## config.mk

```make
export PLATFORM = ihp-sg13g2
export DESIGN_NAME = cos_rom_arbiter
export DESIGN_NICKNAME = d
export VERILOG_FILES = /design/src/rtl/cos_rom_arbiter.sv
export SDC_FILE = /design/constraint.sdc
export NUM_CORES = 1
export LEC_CHECK = 0
export ABC_AREA = 1
export BUFFER_PORTS_ARGS = -buffer_cell sg13g2_buf_2
export CORE_MARGIN = 20
export CORE_UTILIZATION = 54
export CTS_BUF_LIST = sg13g2_buf_4 sg13g2_buf_8 sg13g2_buf_16
export DETAILED_ROUTE_END_ITERATION = 6
export HOLD_SLACK_MARGIN = 0.05
export PLACE_DENSITY = 0.9
export SLEW_MARGIN = 20
export SYNTH_ARGS = -nofsm -noshare
export SYNTH_HDL_FRONTEND = slang
export SYNTH_SLANG_ARGS = --single-unit
```

## constraint.sdc

```tcl
create_clock -name clk -period 1.4 [get_ports clk]
set_input_delay 0.14 -clock clk [delete_from_list [all_inputs] [get_ports clk]]
set_output_delay 0.14 -clock clk [all_outputs]
set_load 0.01 [all_outputs]
```

## src/rtl/cos_rom_arbiter.sv

```systemverilog
// Round-robin arbiter sharing one registered-read cosine ROM between NUM_REQ requesters.
// One lookup issued per clock; each response returns to its requester after 2+OUT_REG cycles.
module cos_rom_arbiter #(
   parameter int NUM_REQ = 4,
   parameter int AW      = 11,
   parameter int DW      = 8,
   parameter int OUT_REG = 1
) (
   input  logic                  clk,
   input  logic                  reset,
   input  logic [NUM_REQ-1:0]    req,
   input  logic [NUM_REQ*AW-1:0] req_addr,
   output logic [NUM_REQ-1:0]    gnt,
   output logic [NUM_REQ-1:0]    rsp_valid,
   output logic [DW-1:0]         rsp_data,
   output logic                  rom_ce,
   output logic                  rom_oce,
   output logic                  rom_reset,
   output logic [AW-1:0]         rom_ad,
   input  logic [DW-1:0]         rom_dout
);

   localparam int PW = (NUM_REQ > 1) ? $clog2(NUM_REQ) : 1;

   logic [PW-1:0]      rr_ptr;
   logic [PW-1:0]      ptr_next;
   logic [PW-1:0]      win_idx;
   logic [PW-1:0]      scan_idx;
   logic [AW-1:0]      win_addr;
   logic               gnt_any;
   logic [NUM_REQ-1:0] tag_s1;
   logic [NUM_REQ-1:0] tag_s2;

   // First requesting index found scanning upward from rr_ptr wins.
   always_comb begin
      gnt      = '0;
      win_idx  = '0;
      win_addr = '0;
      gnt_any  = 1'b0;
      scan_idx = '0;
      if (!reset) begin
         for (int k = 0; k < NUM_REQ; k++) begin
            scan_idx = PW'((int'(rr_ptr) + k) % NUM_REQ);
            if (!gnt_any && req[scan_idx]) begin
               gnt_any       = 1'b1;
               gnt[scan_idx] = 1'b1;
               win_idx       = scan_idx;
               win_addr      = req_addr[int'(scan_idx)*AW +: AW];
            end
         end
      end
   end

   assign ptr_next  = (win_idx == PW'(NUM_REQ - 1)) ? '0 : win_idx + PW'(1);
   assign rom_oce   = 1'b1;
   assign rom_reset = reset;

   always_ff @(posedge clk) begin
      if (reset) begin
         rr_ptr <= '0;
         rom_ce <= 1'b0;
         rom_ad <= '0;
         tag_s1 <= '0;
         tag_s2 <= '0;
      end else begin
         rom_ce <= gnt_any;
         tag_s1 <= gnt;
         tag_s2 <= tag_s1;
         if (gnt_any) begin
            rr_ptr <= ptr_next;
            rom_ad <= win_addr;
         end
      end
   end

   // rsp_data keeps the last delivered lookup while no response is flowing.
   generate
      if (OUT_REG != 0) begin : g_out_reg
         logic [NUM_REQ-1:0] valid_q;
         logic [DW-1:0]      data_q;

         always_ff @(posedge clk) begin
            if (reset) begin
               valid_q <= '0;
               data_q  <= '0;
            end else begin
               valid_q <= tag_s2;
               if (|tag_s2) begin
                  data_q <= rom_dout;
               end
            end
         end

         assign rsp_valid = valid_q;
         assign rsp_data  = data_q;
      end else begin : g_out_comb
         logic [DW-1:0] data_hold;

         always_ff @(posedge clk) begin
            if (reset) begin
               data_hold <= '0;
            end else if (|tag_s2) begin
               data_hold <= rom_dout;
            end
         end

         assign rsp_valid = tag_s2;
         assign rsp_data  = (|tag_s2) ? rom_dout : data_hold;
      end
   endgenerate

endmodule

```

==> out/metrics.cfg <==
[power_and_ir_drop]
vdd_drop_max_uv = 7350
p_leak_uw = 0.175
p_sw_uw = 1550
p_clk_frac = 0.113
seq_power_share = 0.401
p_per_area_nw_per_um2 = 667
p_int_uw = 2800
switching_share = 0.356
power_frac_comb = 0.486

[route]
drc = 0
firstDrtPassIters = 4
vias = 3133
wl_um = 12100
wl_per_cell_um = 20.8
drtIter0Drc = 290
viasPerCell = 5.41
detail-route-antenna-nets = 0

[final_layout]
final_cells = 579
nets = 633
fillerInstances = 365
fin_util = 0.768
final_common_cell = buf_2
n_antenna_cell = 0
most-common-layout-cells = buf_2, nand2_1, o21ai_1, nand2_2, buf_1
multi_input_area_sq_um = 2740
drive_gt1_frac = 0.363
layout.area.seq_sq_um = 1670
area_growth_pct = 36.5

[global_routing]
grtUsagemetal3 = 0.132
grt_max_degree = 9
grt_usage = 0.0886
grt_first_pass_wirelength_um = 17900
grt_util_metal4 = 0
antenna_found_initial = 0
grt_pass1_vias = 2933
use_metal2 = 0.235
busiest_layer = Metal2
grt_overflow_total = 0

[floorplan]
core_area_sq_um = 8490
n_tap_cell = 0
placementRows = 24
die_w_um = 134
dieArea_sq_um = 18000
ioPinCount = 88
die_y_um = 134
initial_utilization = 0.562

[clock_tree]
clockRootBuffer = buf_4
cts_tree = done
cts_sinks = 34
htree_levels = 3
worstSkewPairLatency_ns = 0.22
hold_buffers = 0
cts_buffer_depth = 2
numCtsBuffers = 9
cts.clk_slew.worst_paths_ns = 0.04

[synthesis]
syn_area_sq_um = 4780
yosysSeqAreaShare = 0.349
ys_ff_latch = 34
ys_types = 26
avgSynthCellArea_sq_um = 11.8
ys_warn_count = 1
synth_flop_cell = dfrbpq_1
synthCells = 403

[timing]
hold_viol = 0
fmax_mhz = 631
slew_headroom = 0.899
timing.setup.tns_ns = -1.27
period_share = 1.13
drv_fanout = 0
period_needed_ns = 1.58
worst_pin_slew_ns = 0.254
clock_skew_ns = 0.00702
rsz0062_at_grt = yes
drv_slew = 0
fin_ws_ns = -0.184
setup_violations = 15

[flow_run]
maxCapViolations = 0

[worst_setup_path]
crit_fanout = 8
arrival_ns = 1.44
required_ns = 1.26
crit_path_end_kind = output port
crit_type = reg2out
start_kind = flip-flop

[placement]
place.gp.congestion = 0.542
hpwl_um = 8840
portBuffers = 86
place_inst = 536

[min_path]
hp-class = in2reg

[run_status]
violations = setup timing
status = finished, violations left

[power groups by stage]
stage | logic (uW) | clock network (uW) | registers (uW)
6_report | 2120 | 491 | 1740
5_1_grt | 2300 | 546 | 1760
4_1_cts | 1880 | 504 | 1740
3_5_place_dp | 1590 | 0 | 1750
3_3_place_gp | 1540 | 0 | 1750
2_1_floorplan | 1130 | 0 | 1770
[per-stage QoR]
stage	hold WS [ns]	total power, uW	setup WS [ns]	instance area, sq um
floorplan	0.239	2890	0.246	5020
global placement	0.248	3290	0.00489	5810
detailed placement	0.248	3340	-0.0531	5810
CTS	0.0756	4130	-0.0824	6350
global route	0.0698	4610	-0.282	6520
finish	0.0846	4350	-0.184	6520
[cell usage after synthesis (4+ instances only)]
cell type	instances	area, sq um
o21ai_1	64	581
buf_1	17	123
a21oi_1	13	118
inv_1	44	240
nor2_2	13	142
nand3_1	16	145
and2_1	4	36.3
dfrbpq_1	34	1670
nand2_1	116	842
nor2_1	29	210
nand4_1	6	65.3
nor2b_1	5	45.4
nand2_2	24	261
[what timing repair did]
item / 4_1_cts / 5_1_grt
gates cloned: 0 / 0
gates resized for setup: 38 / 40
pin swaps: 15 / 30
setup buffers: 28 / 13
setup endpoints to repair: 15 / 17
[worst max-delay path: stages (launching register included)]
cell	delay (ns)
dfrbpq_2	0.25
buf_8	0.11
nand2_2	0.03
nand2_2	0.08
nand2_2	0.06
nand2_2	0.10
buf_2	0.10
nor3_2	0.15
nor3_2	0.07
nor2_2	0.08
and2_1	0.10
buf_2	0.08
[logic make-up after synthesis]
| group | count (synthesis) | share of synthesized area |
|---|---|---|
| flops | 34 | 0.349 |
| simple gates | 218 | 0.377 |
| other cells | 1 | 0.00152 |
| compound gates | 77 | 0.146 |
| xor+xnor | 2 | 0.00608 |
| buf+inv | 71 | 0.120 |
[layout make-up]
| cell class | instances | share of cell area |
|---|---|---|
| Clock buffer | 9 | 0.0200 |
| Clock inverter | 6 | 0.00501 |
| Timing Repair Buffer | 152 | 0.218 |
| Tie cell | 35 | 0.0390 |
| Sequential cell | 34 | 0.256 |
| Multi-Input combinational cell | 297 | 0.421 |
| Inverter | 46 | 0.0412 |
[flip-flops by register name, summed over array words and instances, names as in the netlist]
name,flops
rom_ad,11
rom_ce,1
rr_ptr,2
rsp_data,8
rsp_valid,4
tag_s1,4
tag_s2,4
[metal layers]
layer / routed length, um / share of wire
Metal5: 0 / 0
Metal4: 846 / 0.070
Metal3: 5080 / 0.42
Metal2: 6130 / 0.51
[worst paths after layout]
path                              end  depth (start not counted)                    from  slack, ns
min          rsp_data[7]$_SDFFE_PP0P_                          3             rom_dout[7]       0.08
max                            gnt[3]                         11  rr_ptr[0]$_SDFFE_PP0P_      -0.18
min reg2reg      tag_s2[2]$_SDFF_PP0_                          1    tag_s1[2]$_SDFF_PP0_       0.26
max reg2reg    rom_ad[8]$_SDFFE_PP0P_                         15  rr_ptr[0]$_SDFFE_PP0P_      -0.08
No activity file was read; power rests on OpenSTA's default activity.
